**src/rtl/gon_collector.sv**
```systemverilog
// gon_collector: collects DATA_BITS words from the GON bus through a small
// input FIFO and packs PACK words per beat into global-buffer writes at
// consecutive addresses. A trailing partial beat is flushed with zeroed
// upper lanes. Optional feature macro: GON_COLLECT_STAT_EN adds a
// saturating stall_cnt output counting back-pressured write cycles.
`ifndef DATA_BITS
`define DATA_BITS 8
`endif

module gon_collector #(
  parameter int DATA_BITS  = `DATA_BITS,
  parameter int PACK       = 4,
  parameter int FIFO_DEPTH = 4,
  parameter int ADDR_BITS  = 16
) (
  input  logic                      clk,
  input  logic                      rst,
  input  logic                      in_valid,
  output logic                      in_ready,
  input  logic [DATA_BITS-1:0]      in_data,
  input  logic                      start,
  input  logic [ADDR_BITS-1:0]      base_addr,
  input  logic [15:0]               total_words,
  output logic                      glb_we,
  input  logic                      glb_ready,
  output logic [ADDR_BITS-1:0]      glb_addr,
  output logic [PACK*DATA_BITS-1:0] glb_wdata,
  output logic                      done
`ifdef GON_COLLECT_STAT_EN
  ,
  output logic [31:0]               stall_cnt
`endif
);

  localparam int PTR_W  = $clog2(FIFO_DEPTH);
  localparam int CNT_W  = PTR_W + 1;
  localparam int LANE_W = $clog2(PACK);
  localparam logic [CNT_W-1:0]  FULL_CNT  = CNT_W'(FIFO_DEPTH);
  localparam logic [LANE_W-1:0] LAST_LANE = LANE_W'(PACK - 1);

  typedef enum logic [1:0] {S_IDLE, S_RUN, S_FLUSH, S_DONE} state_t;

  state_t                r_state;
  state_t                w_state_next;
  logic [DATA_BITS-1:0]  r_fifo [FIFO_DEPTH];
  logic [PTR_W-1:0]      r_wr_ptr;
  logic [PTR_W-1:0]      r_rd_ptr;
  logic [CNT_W-1:0]      r_count;
  logic [15:0]           r_total;
  logic [15:0]           r_acc_cnt;
  logic [15:0]           r_pop_cnt;
  logic [ADDR_BITS-1:0]  r_addr;
  logic [DATA_BITS-1:0]  r_pack [PACK];
  logic [LANE_W-1:0]     r_lane;
  logic                  r_pending;
  logic                  r_done;

  logic                  w_start_ok;
  logic                  w_push;
  logic                  w_pop;
  logic                  w_beat_acc;
  logic                  w_last_pop;
  logic [LANE_W-1:0]     w_lane_sel;
  logic [DATA_BITS-1:0]  w_pop_data;

  assign w_start_ok = start && (r_state == S_IDLE);
  assign in_ready   = (r_state == S_RUN) && (r_count != FULL_CNT) && (r_acc_cnt < r_total);
  assign w_push     = in_valid && in_ready;
  assign w_beat_acc = r_pending && glb_ready;
  // A beat being accepted frees the pack register in the same cycle.
  assign w_pop      = (r_state == S_RUN) && (r_count != '0) && (!r_pending || w_beat_acc);
  assign w_lane_sel = w_beat_acc ? '0 : r_lane;
  assign w_last_pop = ((r_pop_cnt + 16'd1) == r_total);
  assign w_pop_data = r_fifo[r_rd_ptr];

  assign glb_we   = r_pending;
  assign glb_addr = r_addr;
  assign done     = r_done;

  // State register.
  always_ff @(posedge clk or posedge rst) begin
    if (rst) r_state <= S_IDLE;
    else     r_state <= w_state_next;
  end

  // Next-state logic: a job ends once its last beat (full or flushed) is accepted.
  always_comb begin
    w_state_next = r_state;
    case (r_state)
      S_IDLE:  if (start) w_state_next = (total_words == 16'd0) ? S_DONE : S_RUN;
      S_RUN: begin
        if (w_beat_acc && (r_pop_cnt == r_total))
          w_state_next = S_DONE;
        else if (w_pop && w_last_pop && (w_lane_sel != LAST_LANE))
          w_state_next = S_FLUSH;
      end
      S_FLUSH: if (w_beat_acc) w_state_next = S_DONE;
      S_DONE:  w_state_next = S_IDLE;
      default: w_state_next = S_IDLE;
    endcase
  end

  // FIFO storage; stale entries are harmless because pointers are reset.
  always_ff @(posedge clk) begin
    if (w_push) r_fifo[r_wr_ptr] <= in_data;
  end

  // FIFO pointers and occupancy.
  always_ff @(posedge clk or posedge rst) begin
    if (rst) begin
      r_wr_ptr <= '0;
      r_rd_ptr <= '0;
      r_count  <= '0;
    end else if (w_start_ok) begin
      r_wr_ptr <= '0;
      r_rd_ptr <= '0;
      r_count  <= '0;
    end else begin
      if (w_push) r_wr_ptr <= r_wr_ptr + 1'b1;
      if (w_pop)  r_rd_ptr <= r_rd_ptr + 1'b1;
      r_count <= r_count + CNT_W'(w_push) - CNT_W'(w_pop);
    end
  end

  // Job bookkeeping: word totals and the write address.
  always_ff @(posedge clk or posedge rst) begin
    if (rst) begin
      r_total   <= '0;
      r_acc_cnt <= '0;
      r_pop_cnt <= '0;
      r_addr    <= '0;
    end else if (w_start_ok) begin
      r_total   <= total_words;
      r_acc_cnt <= '0;
      r_pop_cnt <= '0;
      r_addr    <= base_addr;
    end else begin
      if (w_push)     r_acc_cnt <= r_acc_cnt + 16'd1;
      if (w_pop)      r_pop_cnt <= r_pop_cnt + 16'd1;
      if (w_beat_acc) r_addr    <= r_addr + 1'b1;
    end
  end

  // Lane index, beat-pending flag and the registered done pulse.
  always_ff @(posedge clk or posedge rst) begin
    if (rst) begin
      r_lane    <= '0;
      r_pending <= 1'b0;
      r_done    <= 1'b0;
    end else begin
      r_done <= (r_state == S_DONE);
      if (w_start_ok) begin
        r_lane    <= '0;
        r_pending <= 1'b0;
      end else begin
        if (w_pop)           r_lane <= w_lane_sel + 1'b1;
        else if (w_beat_acc) r_lane <= '0;
        r_pending <= (r_pending && !w_beat_acc) ||
                     (w_pop && ((w_lane_sel == LAST_LANE) || w_last_pop));
      end
    end
  end

  for (genvar gi = 0; gi < PACK; gi++) begin : g_lane
    // Pack lane: loads on a pop addressed to it, zeroes once its beat is taken.
    always_ff @(posedge clk or posedge rst) begin
      if (rst)                                            r_pack[gi] <= '0;
      else if (w_start_ok)                                r_pack[gi] <= '0;
      else if (w_pop && (w_lane_sel == LANE_W'(gi)))      r_pack[gi] <= w_pop_data;
      else if (w_beat_acc)                                r_pack[gi] <= '0;
    end
    assign glb_wdata[gi*DATA_BITS +: DATA_BITS] = r_pack[gi];
  end

`ifdef GON_COLLECT_STAT_EN
  logic [31:0] r_stall_cnt;
  // Saturating count of cycles where a beat waits on glb_ready.
  always_ff @(posedge clk or posedge rst) begin
    if (rst)                                              r_stall_cnt <= '0;
    else if (w_start_ok)                                  r_stall_cnt <= '0;
    else if (r_pending && !glb_ready && (r_stall_cnt != 32'hFFFF_FFFF))
      r_stall_cnt <= r_stall_cnt + 32'd1;
  end
  assign stall_cnt = r_stall_cnt;
`else
  // Statistics disabled: no stall counter is built.
`endif

endmodule
```
**config.mk**
```make
export PLATFORM = asap7
export DESIGN_NAME = gon_collector
export DESIGN_NICKNAME = d
export VERILOG_FILES = /design/src/rtl/gon_collector.sv
export SDC_FILE = /design/constraint.sdc
export NUM_CORES = 1
export LEC_CHECK = 0
export BUFFER_PORTS_ARGS = -buffer_cell BUFx2_ASAP7_75t_R
export CORE_MARGIN = 1
export CORE_UTILIZATION = 60
export CORNER = BC
export CTS_BUF_LIST = BUFx16f_ASAP7_75t_R
export CTS_CLUSTER_DIAMETER = 25
export CTS_CLUSTER_SIZE = 28
export DETAILED_ROUTE_END_ITERATION = 12
export PLACE_DENSITY = 0.83
export SYNTH_ARGS = -nofsm -noshare
export SYNTH_HDL_FRONTEND = slang
export SYNTH_SLANG_ARGS = --single-unit
export TNS_END_PERCENT = 50
```
**constraint.sdc**
```tcl
# times in ps, capacitances in fF
create_clock -name clk -period 559 [get_ports clk]
set_input_delay 27.95 -clock clk [delete_from_list [all_inputs] [get_ports clk]]
set_output_delay 27.95 -clock clk [all_outputs]
set_load 2 [all_outputs]
```
==> impl_metrics.py, run 1 <==
metrics = {
    "grt": {
        "track_usage_pct": 11.0,
        "grt_max_degree": 59,
        "grt_pass1_vias": 7179,
        "grt_pass1_wl_um": 3540,
        "overflow": 0,
    },
    "yosys": {
        "netlist_area_um2": 113,
        "synth_area_leaders": "DFFASRHQNx1 37%, DFFHQNx1 8.3%, XNOR2x2 6.6%",
        "synth_cell_types": 39,
        "netlist.area_leader.share_pct": 36.7,
        "synthCells": 801,
        "async_flop_share_pct": 77.3,
        "synth_warnings": 1,
        "yosysSeqAreaShare_pct": 45.0,
        "synth_area_leader_cell": "DFFASRHQNx1",
        "synth_area_per_cell_um2": 0.140,
        "ys_ff_latch": 141,
        "synth_ff_type": "DFFASRHQNx1",
    },
    "cells_and_area": {
        "drive_above_1_share_pct": 36.6,
        "area_growth_pct": 19.6,
        "n_fill_cell": 848,
        "final_common_cell": "BUFx2",
        "mostFrequentLayoutCells": "142 x BUFx2, 109 x DFFASRHQNx1, 109 x TIEHIx1",
        "stdcell_area_um2": 135,
        "fin_util_pct": 73.0,
        "fin_nets": 1076,
        "antennaDiodeCount": 0,
    },
    "cts": {
        "cts_tree": "done",
        "htree_levels": 4,
        "cts_sinks": 141,
        "clk_pin_slew_ps": 10,
        "root_buffer": "BUFx16f",
        "clockBufferDepth": 2,
        "cts_resized": 0,
        "cts_buffers": 17,
        "clk_latency_ps": 54,
        "post-cts-setup-buffers": 0,
    },
    "timing": {
        "fin_skew_ps": 13.9,
        "max_slew.worst_pin.slew_ps": 209,
        "tns_ps": 0,
        "drv_slew": 0,
        "setup-violations-final": 0,
        "hold_violations": 0,
        "max_freq_mhz": 2760,
        "period_minus_slack_ps": 362,
        "timing.slew.headroom_pct": 34.7,
        "grt_setup_unrepaired": "false",
        "period_share_pct": 64.7,
    },
    "pwr": {
        "seq_power_share_pct": 32.8,
        "ir_drop_mv": 6.75,
        "swShare_pct": 36.1,
        "p_int_w": 0.00169,
        "combinationalPowerShare_pct": 48.1,
        "p_per_area_mw_per_mm2": 19600,
        "power_leakage_nw": 72.7,
        "power_switching_w": 0.000954,
        "clock_power_share_pct": 19.1,
    },
    "floorplan": {
        "num_io_pins": 96,
        "die_h_um": 15.7,
        "coreArea_um2": 184,
        "start_util_pct": 61.0,
        "dieArea_um2": 246,
        "rows": 50,
        "die_x_um": 15.7,
    },
    "drt": {
        "drt_iter0_markers": 135,
        "viasPerCell": 7.03,
        "routedWlPerCell_um": 1.93,
        "routed_wirelength_um": 2210,
        "vias": 8036,
        "drtPass1Iterations": 4,
        "drc": 0,
        "final_antenna_net_count": 0,
    },
    "worst_setup_path": {
        "start_kind": "flop",
        "cp.required_ps": 590,
        "worstPathMaxFanout": 12,
        "cp.arrival_ps": 392,
        "worstSetupPathType": "reg2reg",
        "rr_worst_depth": 11,
        "cp-end-kind": "flop",
    },
    "flow_run": {
        "maxCapViolCount": 0,
    },
    "placed_design": {
        "hpwl_um": 1520,
        "placed_cell_area_um2": 124,
        "port_buffers": 95,
        "place_congestion": 0.574,
    },
    "hold_path": {
        "hp-class": "in2reg",
        "hold_depth": 3,
    },
    "run_status": {
        "status": "complete, no violations",
    },
}
==> Yosys cell counts (all sizes together) (2+ instances only) <==
library cell,n
AND2,32
AND3,58
AND4,7
AND5,3
AO21,60
AO22,4
AO32,2
AOI21,5
BUF,42
DFFASRHQN,109
DFFHQN,32
INV,105
NAND2,70
NOR2,15
NOR3,2
OA21,68
OA211,27
OAI21,19
OAI22,2
OR2,18
OR3,30
OR4,18
OR5,6
XNOR2,50
XOR2,9
==> worst max-delay path, stage by stage (launching register included) <==
cell and delay, ps:
DFFASRHQNx1 62, XNOR2x1 22, OA211x2 28, AND4x1 15, OA211x2 30, OR4x1 52, XNOR2x2 29, OR2x2 19
FAx1 17, XNOR2x2 28, XNOR2x2 20, AND2x2 14
==> logic make-up after synthesis <==
| logic type | count (synthesis) | synth area share [%] |
|---|---|---|
| adders and majority gates | 2 | 0.298 |
| and+or+nand+nor | 259 | 20.9 |
| AOI/OAI and AO/OA | 192 | 17.8 |
| xor gates and xnor gates | 59 | 8.46 |
| other | 1 | 0.0389 |
| buffers and inverters | 147 | 7.46 |
| DFF | 141 | 45.0 |
==> through the flow <==
stage                     hold WS (ps)  setup WS [ps]  std cells  power, W
after floorplan                   30.9            232        909   0.00197
after global placement            42.8            215       1064   0.00211
after detailed placement          43.2            211       1064   0.00212
after CTS                        0.456            204       1132   0.00263
after global routing             0.681            193       1143   0.00272
final                             2.79            197       1143   0.00264
==> timing repair <==
item,CTS,global route
setup endpoints to repair,0,0
endpoints found under the hold margin,52,11
hold buffers,36,11
==> power by group through the flow <==
stage / clock network (W) / registers [W] / logic [W]
floorplan: 0 / 0.000813 / 0.00116
global placement: 0 / 0.000867 / 0.00124
detailed placement: 0 / 0.000870 / 0.00125
CTS: 0.000506 / 0.000863 / 0.00127
global route: 0.000522 / 0.000877 / 0.00132
finish: 0.000504 / 0.000865 / 0.00127
==> layer usage <==
metal	vias up	wire length, um	global-route usage, %	part of all wire, %
M5	0	62	2.92	2.8
M4	78	256	3.06	12
M1	3013	-	-	-
M2	4363	821	26.6	37
M6	0	0	0	0
M7	-	0	0	0
M3	582	1070	21.6	48
==> final timing paths <==
path	startpoint	to	slack (ps)
max	r_acc_cnt[11]	r_count[2]	197
min	total_words[8]	r_total[8]	3
max reg2reg	r_acc_cnt[11]	r_count[2]	197
min reg2reg	r_acc_cnt[15]	r_acc_cnt[15]	45
max in group asynchronous	rst	r_total[13]	411
min in group asynchronous	rst	glb_wdata[0]	20
==> state kept, by name, indices dropped and copies added, names as in the netlist <==
| register | count |
|---|---|
| glb_we | 1 |
| r_fifo | 32 |
| r_state | 2 |
| r_rd_ptr | 2 |
| glb_wdata | 32 |
| done | 1 |
| glb_addr | 16 |
| r_acc_cnt | 16 |
| r_total | 16 |
| r_lane | 2 |
| r_pop_cnt | 16 |
| r_wr_ptr | 2 |
| r_count | 3 |
==> cell type report <==
type                            instances  area [um2]  area share, %
Multi-Input combinational cell        512        53.5           39.7
Clock inverter                         14        1.90           1.41
Clock buffer                           18        5.77           4.29
Sequential cell                       141        50.7           37.6
Tie cell                              109        4.77           3.54
Inverter                              105        4.61           3.42
Tap cell                              100        2.92           2.17
Timing Repair Buffer                  144        10.5           7.82
Note: power is estimated with default switching activity, not from simulation.
==> run 2: changes to the inputs <==
--- a/config.mk
+++ b/config.mk
@@ -7,13 +7,13 @@
 export LEC_CHECK = 0
 export BUFFER_PORTS_ARGS = -buffer_cell BUFx2_ASAP7_75t_R
 export CORE_MARGIN = 1
-export CORE_UTILIZATION = 60
+export CORE_UTILIZATION = 54
 export CORNER = BC
 export CTS_BUF_LIST = BUFx16f_ASAP7_75t_R
 export CTS_CLUSTER_DIAMETER = 25
 export CTS_CLUSTER_SIZE = 28
 export DETAILED_ROUTE_END_ITERATION = 12
-export PLACE_DENSITY = 0.83
+export PLACE_DENSITY = 0.79
 export SYNTH_ARGS = -nofsm -noshare
 export SYNTH_HDL_FRONTEND = slang
 export SYNTH_SLANG_ARGS = --single-unit
==> constraint.sdc (replaced) <==
# times in ps, capacitances in fF
create_clock -name clk -period 290 [get_ports clk]
set_input_delay 14.5 -clock clk [delete_from_list [all_inputs] [get_ports clk]]
set_output_delay 14.5 -clock clk [all_outputs]
set_load 2 [all_outputs]
==> run 2 against run 1 <==
  * The flow now finishes with violations (setup timing)
  * Setup slack worse by 210 ps
  * Design area grew 7.1%
  * Largest cell class unchanged
  * Critical endpoint unchanged
  * Highest routed layer unchanged
  * Count of clock-buffer cells in the layout unchanged
==> impl_metrics.py, run 2 (synthesis gave the netlist of run 1 again) <==
metrics = {
    "grt": {
        "grt_pass1_wl_um": 3760,
        "track_usage_pct": 10.9,
        "grt_max_degree": 44,
        "grt_pass1_vias": 7821,
        "overflow": 0,
    },
    "cts": {
        "htree_levels": 4,
        "clk_latency_ps": 46,
        "clk_pin_slew_ps": 9,
        "root_buffer": "BUFx16f",
        "clockBufferDepth": 2,
        "cts_sinks": 141,
        "cts_buffers": 17,
        "cts_tree": "done",
    },
    "drt": {
        "vias": 8608,
        "routed_wirelength_um": 2420,
        "routedWlPerCell_um": 1.92,
        "drt_iter0_markers": 215,
        "drtPass1Iterations": 3,
        "viasPerCell": 6.84,
        "final_antenna_net_count": 0,
        "drc": 0,
    },
    "worst_setup_path": {
        "cp.required_ps": 320,
        "worstSetupPathType": "reg2reg",
        "critPathTopFamily": "XOR/XNOR gates",
        "worstPathMaxFanout": 3,
        "path_buf_inv": 0,
        "start_kind": "flop",
        "slowest_stage": "DFFASRHQNx1",
        "cp.arrival_ps": 337,
        "cp-end-kind": "flop",
        "crit_chain": "XNOR2x1 -> OA211x2 -> AND4x1 -> OA211x2 -> OR4x1 -> XNOR2x2 -> OR2x2 -> FAx1 -> XNOR2x2 -> XNOR2x2 -> AND2x2",
        "worstReg2RegStart": "r_acc_cnt[14]",
        "crit_start": "r_acc_cnt[14]",
        "slowest_delay_ps": 50,
        "worst_path_most_repeated_cell": "XNOR2x2",
    },
    "pwr": {
        "ir_drop_mv": 13.3,
        "p_per_area_mw_per_mm2": 37500,
        "power_leakage_nw": 83.0,
        "p_total_w": 0.00540,
    },
    "placed_design": {
        "port_buffers": 95,
        "dp_cells": 1138,
        "placed_cell_area_um2": 130,
        "place_congestion": 0.578,
        "hpwl_um": 1680,
    },
    "cells_and_area": {
        "area_growth_pct": 28.2,
        "fin_nets": 1185,
        "antennaDiodeCount": 0,
        "mostFrequentLayoutCells": "173 x BUFx2, 109 x DFFASRHQNx1, 109 x TIEHIx1",
        "stdcell_area_um2": 144,
        "instances_no_fill": 1258,
        "fin_util_pct": 70.2,
        "final_common_cell": "BUFx2",
        "drive_above_1_share_pct": 43.5,
    },
    "timing": {
        "worst_slack_ps": -17.0,
        "max_freq_mhz": 3260,
        "hold_violations": 0,
        "drv_slew": 0,
        "fin_skew_ps": 4.65,
        "period_minus_slack_ps": 307,
        "period_share_pct": 106,
        "timing.slew.headroom_pct": 59.9,
        "grt_setup_unrepaired": "true",
        "max_slew.worst_pin.slew_ps": 128,
        "setup-violations-final": 17,
    },
    "floorplan": {
        "dieArea_um2": 270,
        "die_h_um": 16.4,
        "rows": 53,
        "start_util_pct": 54.7,
        "num_io_pins": 96,
        "coreArea_um2": 206,
        "die_x_um": 16.4,
    },
    "run_status": {
        "violations": "setup timing",
        "status": "complete, but fails checks",
    },
    "hold_path": {
        "hp-start": "start",
        "hp-class": "in2reg",
    },
    "flow_run": {
        "maxCapViolCount": 0,
    },
}
[run 2: cell types whose count changed in the layout (fill, tap and decap cells not counted), moves of 5 or more]
cell     previous run  this run
NAND2x2             2        13
BUFx3               2        72
BUFx2             142       173
NAND2x1            68        57
BUFx6f              0         7
INVx3               1         6
[run 2: worst paths after layout]
kind	slack, ps	to	cells after the start
min in group asynchronous	6	glb_addr[1]	3
max in group asynchronous	210	r_total[6]	4
setup / recovery	-17	r_count[2]	11
setup reg to reg	-17	r_count[2]	11
hold / removal	3	glb_addr[0]	3
hold reg to reg	45	r_pop_cnt[3]	1
[run 2: through the flow]
step           setup TNS, ps  worst slack [ps]  hold WS (ps)
2_1_floorplan          -34.2             -34.2          17.4
3_3_place_gp           -10.9             -7.85          29.3
3_5_place_dp            -158             -12.8          29.5
4_1_cts                -18.0             -18.0         0.773
5_1_grt                 -160             -23.1          3.23
6_report               -35.3             -17.0          3.47
[run 2: what timing repair did]
action,CTS,global route
hold buffers,74,0
hold endpoints to repair,92,0
pin swaps,2,5
endpoints found under the setup margin,33,33
gates cloned,2,4
setup buffers,3,5
resized for setup,3,13
[run 2: worst reg2reg max path, stage by stage, from the launching register on]
cell and delay [ps]:
DFFASRHQNx1 50, XNOR2x1 19, OA211x2 31, AND4x1 15, OA211x2 29, OR4x1 29
XNOR2x2 22, OR2x2 18, FAx1 17, XNOR2x2 28, XNOR2x2 20, AND2x2 14
[run 2: cell type report]
cell class / count / area [um2]
clock inverters: 14 / 1.18
inverters: 105 / 4.61
flip-flops and latches: 141 / 50.7
multi-input cells: 512 / 54.1
repair buffers: 253 / 20.0
tie cells: 109 / 4.77
clock buffers: 18 / 5.77
well taps: 106 / 3.09
fillers: 981 / 61.3
[run 2: power breakdown]
part | switching, W | internal [W] | total (W) | leakage (nW)
registers | 0.000285 | 0.00126 | 0.00155 | 17.0
logic | 0.00127 | 0.00163 | 0.00290 | 59.2
clock network | 0.000363 | 0.000593 | 0.000956 | 6.74
[run 2: routing by layer]
metal	vias up	track usage [%]	wire (um)
M7	-	0	0
M4	82	3.06	288
M3	623	21.6	1190
M6	0	0	0
M2	4673	25.8	856
M5	0	2.94	81
M1	3230	-	-
==> run 3: changes to the inputs <==
--- a/config.mk
+++ b/config.mk
@@ -14,6 +14,7 @@
 export CTS_CLUSTER_SIZE = 28
 export DETAILED_ROUTE_END_ITERATION = 12
 export PLACE_DENSITY = 0.79
+export RECOVER_POWER = 25
 export SYNTH_ARGS = -nofsm -noshare
 export SYNTH_HDL_FRONTEND = slang
 export SYNTH_SLANG_ARGS = --single-unit
==> run 3 against run 2 <==
  * The run still ends with setup timing unresolved
  * Largest cell class unchanged
  * Sequential share of layout area hardly changed
  * Sequential power about the same
  * Highest routed layer unchanged
  * Critical path type unchanged
  * Global-route usage unchanged
==> impl_metrics.py, run 3 (synthesis gave the netlist of run 1 again) <==
metrics = {
    "placed_design": {
        "hpwl_um": 1680,
        "place_congestion": 0.578,
        "dp_worst_setup_slack_ps": -12.8,
        "port_buffers": 95,
    },
    "worst_setup_path": {
        "start_kind": "flop",
        "crit_start": "r_acc_cnt[14]",
        "cp.arrival_ps": 337,
        "worstReg2RegStart": "r_acc_cnt[14]",
        "worstPathMaxFanout": 3,
        "cp-end-kind": "flop",
        "cp.required_ps": 320,
        "worstSetupPathType": "reg2reg",
    },
    "drt": {
        "wirelength_m2_um": 859,
        "m3WireLength_um": 1190,
        "vias": 8625,
        "drtPass1Iterations": 4,
        "drc": 0,
        "viasPerCell": 6.86,
        "routedWlPerCell_um": 1.92,
        "top_layer": "M5",
        "final_antenna_net_count": 0,
        "drt_iter0_markers": 226,
        "route.m4.wl_um": 286,
        "routed_wirelength_um": 2420,
    },
    "cts": {
        "htree_levels": 4,
        "cts_sinks": 141,
        "clk_latency_ps": 47,
        "cts_tree": "done",
        "clockBufferDepth": 2,
        "cts_buffers": 17,
        "clk_pin_slew_ps": 9,
        "root_buffer": "BUFx16f",
    },
    "cells_and_area": {
        "fin_nets": 1185,
        "area_growth_pct": 28.1,
        "drive_above_1_share_pct": 43.4,
        "mostFrequentLayoutCells": "176 x BUFx2, 109 x DFFASRHQNx1, 109 x TIEHIx1",
        "fin_util_pct": 70.1,
        "n_fill_cell": 986,
        "final_common_cell": "BUFx2",
        "antennaDiodeCount": 0,
    },
    "timing": {
        "worst_slack_ps": -17.2,
        "period_minus_slack_ps": 307,
        "drv_slew": 0,
        "max_slew.worst_pin.slew_ps": 201,
        "hold_violations": 0,
        "max_freq_mhz": 3260,
        "setup-violations-final": 17,
        "fin_skew_ps": 4.64,
        "grt_setup_unrepaired": "true",
        "timing.slew.headroom_pct": 37.2,
        "period_share_pct": 106,
    },
    "pwr": {
        "ir_drop_mv": 13.3,
        "power_leakage_nw": 82.8,
        "p_per_area_mw_per_mm2": 37500,
    },
    "run_status": {
        "violations": "setup timing",
        "status": "complete, but fails checks",
    },
    "floorplan": {
        "rows": 53,
        "dieArea_um2": 270,
        "die_x_um": 16.4,
        "coreArea_um2": 206,
        "num_io_pins": 96,
        "die_h_um": 16.4,
        "start_util_pct": 54.7,
    },
    "hold_path": {
        "hp-start": "start",
        "hp-class": "in2reg",
    },
    "grt": {
        "grt_pass1_wl_um": 3760,
        "overflow": 0,
        "grt_pass1_vias": 7821,
        "grt_max_degree": 44,
        "track_usage_pct": 10.9,
    },
    "flow_run": {
        "maxCapViolCount": 0,
    },
}
[run 3: per-stage QoR]
step,area [um2],power [W],setup TNS [ps],hold slack (ps),std cells
2_1_floorplan,117,0.00380,-34.2,17.4,909
3_3_place_gp,130,0.00429,-10.9,29.3,1138
6_report,144,0.00540,-35.3,3.41,1258
3_5_place_dp,130,0.00432,-158,29.5,1138
4_1_cts,143,0.00533,-18.0,0.773,1249
5_1_grt,144,0.00556,-160,3.23,1258
[run 3: final cells by class]
cell class | instances | area (um2) | area share (%)
clock buffer | 18 | 5.77 | 4.01
tap | 106 | 3.09 | 2.14
clock inverter | 14 | 1.18 | 0.819
sequential | 141 | 50.7 | 35.1
inverter | 105 | 4.59 | 3.19
multi-input combinational | 512 | 54.1 | 37.6
tie | 109 | 4.77 | 3.31
timing repair buffer | 253 | 19.9 | 13.8
[run 3: report_power, final]
part | leakage, nW | internal (W) | switching, W
Clock | 6.74 | 0.000593 | 0.000363
Sequential | 17.0 | 0.00126 | 0.000285
Combinational | 59.1 | 0.00163 | 0.00127
[run 3: worst paths after layout]
path | to | slack (ps) | cells past startpoint
max in group asynchronous | r_total[6] | 130 | 4
hold / removal | glb_addr[0] | 3 | 3
min in group asynchronous | glb_addr[1] | 33 | 3
setup / recovery | r_count[2] | -17 | 11
hold reg to reg | r_pop_cnt[3] | 45 | 1
setup reg to reg | r_count[2] | -17 | 11
[run 3: per-layer routing]
metal,track usage (%),vias to the layer above
M1,-,3230
M5,2.94,0
M4,3.06,83
M7,0,-
M2,25.8,4702
M3,21.6,610
M6,0,0
[run 3: critical path: stages (launching register included)]
cell and delay, ps:
DFFASRHQNx1 50, XNOR2x1 19, OA211x2 31, AND4x1 15
OA211x2 29, OR4x1 29, XNOR2x2 21, OR2x2 18
FAx1 17, XNOR2x2 28, XNOR2x2 20, AND2x2 14
[run 3: timing repair]
item | 4_1_cts | 5_1_grt
hold buffers | 74 | 0
setup buffers | 3 | 5
endpoints found under the setup margin | 33 | 33
resized for setup | 3 | 13
hold endpoints to repair | 92 | 0
gates cloned | 2 | 4
pin swaps | 2 | 5
